### src/rtl/mem_arbiter.sv
// Fetch/data arbiter for the single-ported fixed-latency unified memory.
// One access at a time; registered done/rdata, combinational stalls.
module mem_arbiter #(
  parameter int LAT      = 4,
  parameter int MAX_WAIT = 3
) (
  input  logic        clk,
  input  logic        rst_n,
  input  logic        if_req,
  input  logic [15:0] if_addr,
  input  logic        if_cancel,
  output logic [15:0] if_rdata,
  output logic        if_done,
  input  logic        dm_req,
  input  logic        dm_wr,
  input  logic [15:0] dm_addr,
  input  logic [15:0] dm_wdata,
  output logic [15:0] dm_rdata,
  output logic        dm_done,
  output logic        mem_en,
  output logic        mem_wr,
  output logic [15:0] mem_addr,
  output logic [15:0] mem_wdata,
  input  logic [15:0] mem_rdata,
  output logic        stall_fetch,
  output logic        stall_mem
);

  localparam logic [1:0] S_IDLE = 2'd0;
  localparam logic [1:0] S_BUSY = 2'd1;
  localparam logic [1:0] S_DONE = 2'd2;

  localparam logic OWN_IF = 1'b0;
  localparam logic OWN_DM = 1'b1;

  localparam int CW = (LAT > 1) ? $clog2(LAT) : 1;
  localparam int WW = (MAX_WAIT > 0) ? $clog2(MAX_WAIT + 1) : 1;

  logic [1:0]    state;
  logic          owner;
  logic [CW-1:0] cnt;
  logic [WW-1:0] wcnt;
  logic          cancel;
  logic [15:0]   lat_addr;
  logic [15:0]   lat_wdata;
  logic          lat_wr;
  logic [15:0]   if_rdata_q;
  logic [15:0]   dm_rdata_q;
  logic          if_done_q;
  logic          dm_done_q;

  logic grant_if;
  logic grant_dm;
  logic wait_full;

  always_comb begin
    wait_full = (wcnt == WW'(MAX_WAIT));
    grant_if  = (state == S_IDLE) && if_req && (!dm_req || wait_full);
    grant_dm  = (state == S_IDLE) && dm_req && !grant_if;
  end

  always_ff @(posedge clk or negedge rst_n) begin
    if (!rst_n) begin
      state      <= S_IDLE;
      owner      <= OWN_IF;
      cnt        <= '0;
      wcnt       <= '0;
      cancel     <= 1'b0;
      lat_addr   <= '0;
      lat_wdata  <= '0;
      lat_wr     <= 1'b0;
      if_rdata_q <= '0;
      dm_rdata_q <= '0;
      if_done_q  <= 1'b0;
      dm_done_q  <= 1'b0;
    end else begin
      if_done_q <= 1'b0;
      dm_done_q <= 1'b0;
      case (state)
        S_IDLE: begin
          if (grant_if) begin
            owner     <= OWN_IF;
            lat_addr  <= if_addr;
            lat_wdata <= '0;
            lat_wr    <= 1'b0;
            cnt       <= CW'(LAT - 1);
            cancel    <= 1'b0;
            wcnt      <= '0;
            state     <= S_BUSY;
          end else if (grant_dm) begin
            owner     <= OWN_DM;
            lat_addr  <= dm_addr;
            lat_wdata <= dm_wdata;
            lat_wr    <= dm_wr;
            cnt       <= CW'(LAT - 1);
            cancel    <= 1'b0;
            // Only a fetch left waiting behind this grant counts toward starvation.
            if (!if_req)
              wcnt <= '0;
            else if (!wait_full)
              wcnt <= wcnt + WW'(1);
            state     <= S_BUSY;
          end else if (!if_req) begin
            wcnt <= '0;
          end
        end
        S_BUSY: begin
          if (owner == OWN_IF && if_cancel)
            cancel <= 1'b1;
          if (cnt == '0) begin
            state <= S_DONE;
            if (owner == OWN_DM) begin
              dm_rdata_q <= lat_wr ? '0 : mem_rdata;
              dm_done_q  <= 1'b1;
            end else if (!(cancel || if_cancel)) begin
              if_rdata_q <= mem_rdata;
              if_done_q  <= 1'b1;
            end
          end else begin
            cnt <= cnt - CW'(1);
          end
        end
        S_DONE: begin
          state <= S_IDLE;
        end
        default: begin
          state <= S_IDLE;
        end
      endcase
    end
  end

  always_comb begin
    mem_en    = (state == S_BUSY);
    mem_wr    = mem_en && lat_wr;
    mem_addr  = lat_addr;
    mem_wdata = lat_wdata;
    if_rdata  = if_rdata_q;
    dm_rdata  = dm_rdata_q;
    // A flush landing in the completion cycle still kills the fetch result.
    if_done     = if_done_q && !if_cancel;
    dm_done     = dm_done_q;
    stall_fetch = rst_n && if_req && !if_done;
    stall_mem   = rst_n && dm_req && !dm_done;
  end

endmodule

### config.mk
export PLATFORM = ihp-sg13g2
export DESIGN_NAME = mem_arbiter
export DESIGN_NICKNAME = d
export VERILOG_FILES = /design/src/rtl/mem_arbiter.sv
export SDC_FILE = /design/constraint.sdc
export NUM_CORES = 1
export LEC_CHECK = 0
export ABC_AREA = 1
export BUFFER_PORTS_ARGS = -buffer_cell sg13g2_buf_4
export CAP_MARGIN = 20
export CORE_UTILIZATION = 55
export CTS_BUF_LIST = sg13g2_buf_2 sg13g2_buf_4 sg13g2_buf_8
export DETAILED_ROUTE_END_ITERATION = 12
export PLACE_DENSITY = 0.95
export SLEW_MARGIN = 10
export SYNTH_ARGS = -nofsm -noshare
export SYNTH_HDL_FRONTEND = slang
export SYNTH_SLANG_ARGS = --single-unit
export TNS_END_PERCENT = 100
### constraint.sdc
create_clock -name clk -period 1.77 [get_ports clk]
set_clock_uncertainty 0.15 [all_clocks]
set_input_delay 0.0885 -clock clk [delete_from_list [all_inputs] [get_ports clk]]
set_output_delay 0.0885 -clock clk [all_outputs]
set_load 0.02 [all_outputs]
# Word level (Yosys, flattened, before mapping)
# Cells that the tools add are included.
[word_totals]
register_bits = 75
in_bits = 70
out_inout_bits = 70
[classes]
add_sub_neg = 2
eq_ne = 8
mux = 33
bitwise_logic = 2
n_reduce_logical = 29
[ops]
columns = ["op", "n"]
rows = [
  ["2-to-1 mux 16 bit", 5],
  ["2-to-1 mux 2 bit", 11],
  ["2-to-1 mux 1 bit", 14],
  ["AND reduction 3 bit", 4],
  ["logical AND 1 bit", 11],
  ["one-hot mux 2 bit (2 select lines)", 2],
  ["inequality test 3 bit (second input constant)", 2],
  ["logical NOT 1 bit", 5],
  ["logical NOT 2 bit", 2],
  ["inequality test 2 x 1 -> 1 bit (second input constant)", 2],
  ["AND reduction 2 bit", 2],
  ["AND reduction 4 bit", 1],
  ["nonzero test 2 bit", 2],
  ["inequality test 3 x 1 -> 1 bit (second input constant)", 1],
  ["adder 2 x 1 -> 2 bit (second input constant)", 1],
  ["equality test 2 x 1 -> 1 bit (second input constant)", 1],
  ["equality test 2 bit (second input constant)", 1],
  ["logical OR 1 bit", 2],
  ["inequality test 2 bit (second input constant)", 1],
  ["inverter 1 bit", 2],
  ["one-hot mux 1 bit (2 select lines)", 1],
  ["subtractor 2 x 1 -> 2 bit (second input constant)", 1],
]

# Longest topological paths before layout
# Gate-level depths: netlist of run 1.
[depth]
ltp_word = 8
mapped_depth = 7
depth_no_buf = 6

# Worst setup path after synthesis of run 1
# No wires, ideal clock.
[synth_path]
kind = "reg-to-reg"
startpoint = "register state[0]"
endpoint = "register lat_addr[4] (netlist: mem_addr[4])"
setup_ns = 0.117
arrival_ns = 0.802
path_slack_ns = 0.700
stages_incl_launch_ff = 7
n_path_buf = 1
period_less_slack_ns = 1.070
path_cell_list = "dfrbpq_1 -> nor3_2 -> nand2_2 -> buf_2 -> nand2_1 -> nand3_1 -> nand2_1"
[synth_between]
elab_chain_cells = 7
[synth_lines]
columns = ["item", "line_no", "text"]
rows = [
  ["start: declaration", "39", "logic [1:0] state;"],
  ["start signal: assignment", "64", "state <= S_IDLE;"],
  ["start signal: assignment", "89", "state <= S_BUSY;"],
  ["start signal: assignment", "102", "state <= S_BUSY;"],
  ["logical NOT 2 bit *", "58, 59, 79", ""],
  ["logical AND 1 bit (2 in a row)", "58", "grant_if = (state == S_IDLE) && if_req && (!dm_req || wait_full);"],
  ["logical NOT 1 bit", "59", "grant_dm = (state == S_IDLE) && dm_req && !grant_if;"],
  ["logical AND 1 bit", "59", ""],
  ["nonzero test 2 bit (no source line)", "n/a", ""],
  ["AND reduction 2 bit (no source line)", "n/a", ""],
  ["end signal: assignment", "83", "lat_addr <= if_addr;"],
  ["end signal: assignment", "92", "lat_addr <= dm_addr;"],
  ["end: declaration", "44", "logic [15:0] lat_addr;"],
]
# Mark *: on every way between the ends. The rest lies on a longest branch, timed or not.
# A chain may end at the register's enable or synchronous reset.

# Worst setup path in the final report of run 1
[layout_path]
startpoint = "input if_req"
endpoint = "register lat_addr[9] (netlist: mem_addr[9])"
[layout_between]
elab_chain_cells = 6
[layout_lines]
columns = ["item", "line_no", "text"]
rows = [
  ["start: declaration", "9", "input logic if_req,"],
  ["logical AND 1 bit * (2 in a row)", "58", ""],
  ["logical NOT 1 bit", "59", ""],
  ["logical AND 1 bit", "59", ""],
  ["nonzero test 2 bit (no source line)", "n/a", ""],
  ["AND reduction 2 bit (no source line)", "n/a", ""],
]
# Marked as above.

==> results.cfg, run 1 <==
[global_routing]
grt_max_degree = 17
grt_pass1_vias = 3635
grt_pass1_wl_mm = 27.45
grt_use_total_pct = 12.77
antenna_found_initial = 0
grt_overflow = 0

[yosys]
syn-num-nets = 464
synth-xor-area-share_pct = 0
yosys_register_bits = 75
postSynthCellCount = 394
ys_seq_area_share_pct = 60.27
synth.area.mux_share_pct = 0
syn_area_per_cell_um2 = 15.47
synth-compound-area-share_pct = 8.571
syn_area_mm2 = 0.006096
yosys_warnings = 1
yosys-top-cells-count = 117 x nand2_1, 77 x inv_1, 75 x dfrbpq_1
yosys.area.top_type_share_pct = 60.27
yosysTopAreaCell = dfrbpq_1
synth_top_cells_by_area = dfrbpq_1 60%, nand2_1 14%, o21ai_1 7.9%, inv_1 6.9%, nand3_1 5.1%
synth_comb_area_leader = simple AND/OR/NAND/NOR gates
synth-simple-area-share_pct = 21.79
yosysMostFrequentCell = nand2_1
yosysUniqueCellTypes = 17
synth-main-ff-cell = dfrbpq_1

[layout]
fillCellCount = 258
drive_gt1_share_pct = 26.63
syn2layout_area_growth_pct = 60.65
antenna_cells = 0
post-route-util_pct = 91.71
final_nets = 713

[placed_design]
io_buffers = 139
dp_hpwl_mm = 11.92
place_congestion = 0.5519
dp_slack_ns = 0.4352

[run]
drv_cap = 0

[worst_setup_path]
cp-end-kind = flop
cp-start-kind = input port
critPathCapture = mem_addr[9]
crit_path_max_incr_delay_ns = 0.38
ff2ff_path_depth = 9
r2r_slack_ns = 0.05
criticalPathCategory = in -> reg
cp.arrival_ns = 1.78
crit_buf_inv = 6
reg2reg_to = mem_addr[12]
crit_slowest_cell = dlygate4sd3_1
path_cells = dlygate4sd3_1 > buf_4 > inv_2 > nor3_2 > buf_2 > buf_2 > nand3_1 > nand3_1 > dlygate4sd3_1 > nand2_1
critical_path_cell_count = 10
critical_path.max_fanout = 8
r2r_start = wcnt[1]
startpoint = if_req
cp.required_ns = 1.83
crit_family = buffers and inverters

[sta]
finalHoldViolCount = 0
final_max_slew_viol_count = 0
rsz0062_at_grt = no
period_minus_slack_ns = 1.718
tns_ns = 0
max_freq_mhz = 582.1
setup_viol = 0
relSlewSlack_pct = 89.79
fin_ws_ns = 0.05220
max_slew.worst_pin.slew_ns = 0.2561
post-route-period-util_pct = 97.05
fanout_violations = 1

[drt]
avgRoutedWirePerCell_um = 28.13
wl_metal4_mm = 1.449
top_layer = Metal5
num_vias = 3765
drtIter0Drc = 443
vias_per_cell = 5.828
metal3_length_mm = 6.986
wl_mm = 18.18
wl_metal2_mm = 9.718
drcViolationCount = 0
drtAntennaViolNets = 0
dr.pass1.iters = 5

[floorplanning]
die_w_um = 140.3
ios = 140
fp.coreArea_mm2 = 0.01068
die_area_mm2 = 0.01968
rows = 27
start_util_pct = 57.08
nWellTaps = 0
die_y_um = 140.3

[clocking]
postCtsSetupRepairBufs = 0
cts_sinks = 75
cts_made_buffers = 17
clkTransAtPathRegs_ns = 0.03
h-tree-depth = 4
root_buffer = buf_4
insertion_delay_ns = 0.33
tritoncts = built
clock_path_buffers = 2

[run_status]
violations = fanout limit
status = finished, violations left

[min_path]
worstHoldPathType = in -> reg
min_from = dm_req
hold_path_depth = 5

[power]
max-vdd-ir-drop_v = 0.005552
leakage_nw = 172.8
pwr_density_cell_mw_per_mm2 = 752.3
-- worst min-delay path, delay by kind of cell --
kind                   cells  cell delay (ns)
AND/OR/NAND/NOR            2             0.16
buffers and inverters      2             0.19
AO/OA/AOI/OAI              1             0.06
-- worst min-delay path by stage --
stage / to / slack [ns]
finish: wcnt[0] / 0.07
detailed placement: mem_wdata[9] / 0.11
CTS: mem_addr[15] / 0.04
floorplan: cancel / 0.04
global placement: mem_wdata[8] / 0.11
global route: mem_addr[0] / 0.08
-- kinds of logic after synthesis --
family	count (synthesis)
and+or+nand+nor	168
buffers and inverters	94
DFF	75
AOI/OAI and AO/OA	57
-- metrics by stage --
step                cell area (um2)  power (W)  instances  hold slack (ns)
global placement               8252   0.005817        556           0.1149
CTS                            9781   0.007270        646          0.03527
floorplan                      6096   0.004671        394          0.03551
finish                         9794   0.007368        646          0.06835
detailed placement             8252   0.005946        556           0.1140
global route                   9794   0.007704        646          0.07525
-- layout make-up --
type / count / area, um2 / area share [%]
clock buffers: 17 / 391.9 / 4.001
clock inverters: 5 / 27.22 / 0.2779
multi-input cells: 225 / 1851 / 18.90
repair buffers: 246 / 3424 / 34.96
inverters: 78 / 426.4 / 4.353
flip-flops and latches: 75 / 3674 / 37.51
-- power breakdown --
group	total, W	switching, W	internal (W)
Clock	0.00114	0.000453	0.000689
Combinational	0.00257	0.00137	0.00120
Sequential	0.00366	0.000317	0.00334
Total	0.00737	0.00214	0.00523
-- what timing repair did --
| action | CTS | global route |
|---|---|---|
| hold buffers | 68 | 0 |
| hold endpoints to repair | 73 | 0 |
| gates resized for setup | 0 | 7 |
| setup endpoints to repair | 0 | 12 |
-- layout by cell type (no fill, tap or decap), types with 4 or more instances in the layout --
cell type,instances
buf_1,32
buf_2,7
buf_4,140
buf_8,16
dfrbpq_1,75
dlygate4sd3_1,68
inv_1,82
nand2_1,117
nand2_2,5
nand3_1,34
nor2_1,4
o21ai_1,53
-- flip-flops by register name (all words and copies together), names as in the netlist, 2 cells and up --
name       count
mem_wdata     16
state          2
wcnt           2
if_rdata      16
cnt            2
mem_addr      16
dm_rdata      16
-- per-layer routing --
| layer | vias up | track usage (%) |
|---|---|---|
| Metal5 | - | 0 |
| Metal1 | 1776 | - |
| Metal3 | 222 | 16.40 |
| Metal2 | 1763 | 36.05 |
| Metal4 | 4 | 1.254 |
No activity file was read; power rests on OpenSTA's default activity.
==> run 2, diff against run 1 <==
--- a/config.mk
+++ b/config.mk
@@ -12,7 +12,7 @@
 export CTS_BUF_LIST = sg13g2_buf_2 sg13g2_buf_4 sg13g2_buf_8
 export DETAILED_ROUTE_END_ITERATION = 12
 export PLACE_DENSITY = 0.95
-export SLEW_MARGIN = 10
+export SLEW_MARGIN = 20
 export SYNTH_ARGS = -nofsm -noshare
 export SYNTH_HDL_FRONTEND = slang
 export SYNTH_SLANG_ARGS = --single-unit
==> constraint.sdc (replaced) <==
create_clock -name clk -period 1.77 [get_ports clk]
set_clock_uncertainty 0.15 [all_clocks]
set_input_delay 0.354 -clock clk [delete_from_list [all_inputs] [get_ports clk]]
set_output_delay 0.354 -clock clk [all_outputs]
set_load 0.02 [all_outputs]
==> run 2 against run 1 <==
  * The run still ends with fanout limit unresolved
  * Cell count down 11%
  * Power down 4.4%
  * Non-clock buffer count down 70
  * Cell area down 11%
  * Clock power about the same
  * First-iteration DRC count down 55%
  * Die area unchanged
  * Register-to-register slack better by 0.37 ns
  * Sequential share of layout area up 4.8 points
  * Flip-flop and latch count unchanged
  * Combinational power down 11%
  * Worst setup slack better by 0.26 ns
  * Largest power group unchanged
==> results.cfg, run 2 (same netlist as run 1, synthesis figures left out) <==
[run_status]
status = finished, violations left
violations = fanout limit

[sta]
setup_viol = 0
relSlewSlack_pct = 89.86
post-route-period-util_pct = 82.39
fin_ws_ns = 0.3117
max_freq_mhz = 685.7
finalHoldViolCount = 0
max_slew.worst_pin.slew_ns = 0.2542
rsz0062_at_grt = no
fanout_violations = 1
tns_ns = 0
period_minus_slack_ns = 1.458
final_max_slew_viol_count = 0

[drt]
drtIter0Drc = 199
vias_per_cell = 5.406
avgRoutedWirePerCell_um = 24.90
num_vias = 3114
drtAntennaViolNets = 0
wl_mm = 14.34
drcViolationCount = 0
dr.pass1.iters = 4

[floorplanning]
nWellTaps = 0
die_y_um = 140.3
die_area_mm2 = 0.01968
rows = 27
die_w_um = 140.3
start_util_pct = 57.08
fp.coreArea_mm2 = 0.01068
ios = 140

[layout]
layout_common_cells = 140 x buf_4, 117 x nand2_1, 82 x inv_1
syn2layout_area_growth_pct = 42.29
layout_commonest_cell = buf_4
final_nets = 643
antenna_cells = 0
drive_gt1_share_pct = 28.99

[worst_setup_path]
criticalPathCategory = reg -> out
cp.required_ns = 1.27
crit_slowest_cell = dfrbpq_1
path_cells = inv_1 > nand2_1 > nor2_1 > buf_4
cp-start-kind = flop
cp-end-kind = output port
cp.arrival_ns = 0.95
crit_path_max_incr_delay_ns = 0.19
critical_path.max_fanout = 6

[global_routing]
grt_pass1_vias = 3171
grt_overflow = 0
antenna_found_initial = 0
grt_pass1_wl_mm = 22.02
grt_max_degree = 17
grt_use_total_pct = 10.23

[clocking]
cts_resized = 0
clkTransAtPathRegs_ns = 0.03
cts_made_buffers = 17
postCtsSetupRepairBufs = 0
tritoncts = built
clock_path_buffers = 2
holdBufCountCts = 0
cts_sinks = 75
h-tree-depth = 4
root_buffer = buf_4
insertion_delay_ns = 0.33

[power]
p_seq_share_pct = 51.6
intPower_w = 0.005075
power.share.clock_pct = 16.0
max-vdd-ir-drop_v = 0.01309
switching_share_pct = 27.97
p_comb_share_pct = 32.4
pwr_density_cell_mw_per_mm2 = 812.2
leakage_nw = 204.1
p_sw_w = 0.001971

[placed_design]
place_congestion = 0.5581
dp_hpwl_mm = 11.60
io_buffers = 139
dp_slack_ns = 0.3701

[min_path]
worstHoldPathType = in -> reg

[run]
drv_cap = 0
==> run 2: changes by cell type in the layout (fill, tap and decap cells not counted), sizes merged <==
| cell | before | now |
|---|---|---|
| buf | 195 | 193 |
| dlygate4sd3 | 68 | 0 |
==> run 2: final timing paths <==
kind | start | to | slack, ns | cells after the start
hold / removal | dm_wdata[14] | mem_wdata[14] | 0.04 | 3
setup reg to reg | state[1] | dm_rdata[10] | 0.42 | 7
max in group asynchronous | rst_n | lat_wr | 0.84 | 3
setup / recovery | state[1] | mem_wr | 0.31 | 4
min in group asynchronous | rst_n | dm_rdata[8] | 0.27 | 2
hold reg to reg | if_rdata[0] | if_rdata[0] | 0.14 | 2
==> run 2: per-stage QoR <==
step                      utilization [%]  total power [W]  hold WS, ns  cell area [um2]  std cells
after CTS                           81.23         0.007086      0.03107             8675        576
after global placement              77.30         0.005833       0.1308             8256        554
after floorplan                         -         0.004671       0.1275             6096        394
after detailed placement            77.30         0.005941       0.1341             8256        554
final                               81.23         0.007046      0.04441             8675        576
after global routing                81.23         0.007393      0.02462             8675        576
==> run 2: per-layer routing <==
metal	routed length, um	GRT usage [%]	part of all wire, %	vias to the layer above
Metal5	0	0	0	-
Metal4	409	0.1183	2.9	2
Metal3	5912	14.70	41	89
Metal2	8016	27.67	56	1396
Metal1	-	-	-	1627
==> run 2: final cells by class <==
type,instances,area [um2]
sequential,75,3674
timing repair buffer,176,2304
fill,419,2005
multi-input combinational,225,1851
inverter,78,426.4
clock buffer,17,391.9
clock inverter,5,27.22
==> run 2: worst max-delay path: cells and delay by family (launching register included) <==
kind,cells,cell delay (ns)
buffers and inverters,2,0.18
and+or+nand+nor,2,0.26
DFF,1,0.19
==> run 2: power groups by stage <==
stage	clock network (W)	logic [W]	registers, W
floorplan	0	0.000730	0.00394
global placement	0	0.00219	0.00364
detailed placement	0	0.00229	0.00365
CTS	0.00114	0.00230	0.00364
global route	0.00122	0.00248	0.00370
finish	0.00113	0.00228	0.00364
==> run 3, diff against run 2 <==
--- a/config.mk
+++ b/config.mk
@@ -8,10 +8,10 @@
 export ABC_AREA = 1
 export BUFFER_PORTS_ARGS = -buffer_cell sg13g2_buf_4
 export CAP_MARGIN = 20
-export CORE_UTILIZATION = 55
+export CORE_UTILIZATION = 51
 export CTS_BUF_LIST = sg13g2_buf_2 sg13g2_buf_4 sg13g2_buf_8
 export DETAILED_ROUTE_END_ITERATION = 12
-export PLACE_DENSITY = 0.95
+export PLACE_DENSITY = 0.91
 export SLEW_MARGIN = 20
 export SYNTH_ARGS = -nofsm -noshare
 export SYNTH_HDL_FRONTEND = slang
==> constraint.sdc (replaced) <==
create_clock -name clk -period 1.4 [get_ports clk]
set_clock_uncertainty 0.15 [all_clocks]
set_input_delay 0.28 -clock clk [delete_from_list [all_inputs] [get_ports clk]]
set_output_delay 0.28 -clock clk [all_outputs]
set_load 0.02 [all_outputs]
==> run 3 against run 2 <==
  * The flow still finishes with violations (fanout limit)
  * Clock power is 27% higher
  * Global-route usage is 0.27 points higher
  * Critical path depth is 1 higher
  * Via count is 8.7% higher
  * Combinational power is 32% higher
  * Clock-buffer cell count stayed put
  * Cell area is 7.1% higher
  * Die area is 5.9% higher
  * First-iteration DRC count is 24% higher
  * Largest power group unchanged
==> results.cfg, run 3 (same netlist as run 1, synthesis figures left out) <==
[run_status]
status = finished, violations left
violations = fanout limit

[sta]
tns_ns = 0
max_freq_mhz = 747.2
period_minus_slack_ns = 1.338
rsz0062_at_grt = no
relSlewSlack_pct = 89.60
setup_viol = 0
max_slew.worst_pin.slew_ns = 0.2608
finalHoldViolCount = 0
fanout_violations = 1
final_max_slew_viol_count = 0
post-route-period-util_pct = 95.60
fin_ws_ns = 0.06166

[clocking]
tritoncts = built
clock_path_buffers = 2
root_buffer = buf_4
insertion_delay_ns = 0.33
cts_sinks = 75
h-tree-depth = 4
postCtsSetupRepairBufs = 0
clkTransAtPathRegs_ns = 0.03
cts_made_buffers = 17

[placed_design]
place_congestion = 0.5779
io_buffers = 139
dp_hpwl_mm = 11.81
dp_slack_ns = 0.09952

[worst_setup_path]
criticalPathCategory = reg -> out
cp-end-kind = output port
critical_path.max_fanout = 5
cp.arrival_ns = 0.91
crit_family = buffers and inverters
r2r_start = state[1]
startpoint = state[1]
crit_buf_inv = 3
crit_slowest_cell = dfrbpq_1
cp-start-kind = flop
path_cells = inv_2 > nand2_2 > buf_8 > nor2_1 > buf_4
crit_path_max_incr_delay_ns = 0.19
cp.required_ns = 0.97

[drt]
drtAntennaViolNets = 0
avgRoutedWirePerCell_um = 25.54
vias_per_cell = 5.488
dr.pass1.iters = 4
drtIter0Drc = 247
wl_mm = 15.76
drcViolationCount = 0
num_vias = 3386

[layout]
fillCellCount = 426
syn2layout_area_growth_pct = 52.35
drive_gt1_share_pct = 27.55
layout_commonest_cell = buf_4
antenna_cells = 0
post-route-util_pct = 80.54
final_nets = 684
layout_common_cells = 140 x buf_4, 116 x nand2_1, 81 x inv_1

[floorplanning]
rows = 28
fp.coreArea_mm2 = 0.01153
nWellTaps = 0
die_area_mm2 = 0.02083
die_w_um = 144.3
die_y_um = 144.3
ios = 140
start_util_pct = 52.86

[global_routing]
antenna_found_initial = 0
grt_pass1_vias = 3442
grt_use_total_pct = 10.49
grt_overflow = 0
grt_pass1_wl_mm = 24.52
grt_max_degree = 17

[run]
drv_cap = 0

[min_path]
min_from = dm_addr[9]
worstHoldPathType = in -> reg

[power]
max-vdd-ir-drop_v = 0.01640
pwr_density_cell_mw_per_mm2 = 977.2
leakage_nw = 234.6
## run 3: cell types whose count changed in the layout (fill, tap and decap cells not counted)
cell,change
dlygate4sd3_1,+34
buf_1,+6
buf_2,+1
inv_1,-1
inv_2,+1
nand2_1,-1
nand2_2,+1
## run 3: routing by layer
layer / global-route usage, % / wire length, um / vias up
Metal2: 28.86 / 8718 / 1552
Metal5: 0 / 0 / -
Metal1: - / - / 1717
Metal3: 14.63 / 6381 / 117
Metal4: 0.3506 / 660 / 0
## run 3: area by class of cell
class	instances	area, um2	share of cell area, %
clock inverter	5	27.22	0.2930
sequential	75	3674	39.56
timing repair buffer	217	2912	31.35
clock buffer	17	391.9	4.220
inverter	78	428.2	4.610
multi-input combinational	225	1854	19.96
## run 3: path summary, 6_finish.rpt
path / end / slack, ns / cells past startpoint
hold reg to reg: dm_rdata[2] / 0.14 / 2
hold / removal: mem_addr[9] / 0.04 / 5
min in group asynchronous: owner / 0.16 / 2
max in group asynchronous: mem_wdata[15] / 0.58 / 3
setup / recovery: mem_wr / 0.06 / 5
setup reg to reg: mem_wdata[12] / 0.14 / 7
## run 3: metrics by stage
stage | std cells | power (W) | cell area (um2) | hold WS, ns
2_1_floorplan | 394 | 0.005905 | 6096 | 0.1275
3_3_place_gp | 561 | 0.007386 | 8292 | 0.1308
3_5_place_dp | 561 | 0.007526 | 8292 | 0.1332
4_1_cts | 617 | 0.009047 | 9268 | 0.03069
5_1_grt | 617 | 0.009518 | 9288 | 0.02989
6_report | 617 | 0.009076 | 9288 | 0.04464
## run 3: tightest hold or removal path: stages
cell	delay, ns
buf_4	0.06
inv_1	0.03
nand2_1	0.05
nand3_1	0.04
nand2_1	0.04
## run 3: what timing repair did
action | in CTS | in global routing
setup endpoints to repair | 1 | 2
hold buffers | 34 | 0
resized for setup | 1 | 3
endpoints found under the hold margin | 49 | 0
## run 3: where the power goes
part | internal [W] | switching [W]
combinational | 0.00140 | 0.00162
sequential | 0.00423 | 0.000389
clock | 0.000870 | 0.000565
total | 0.00650 | 0.00258
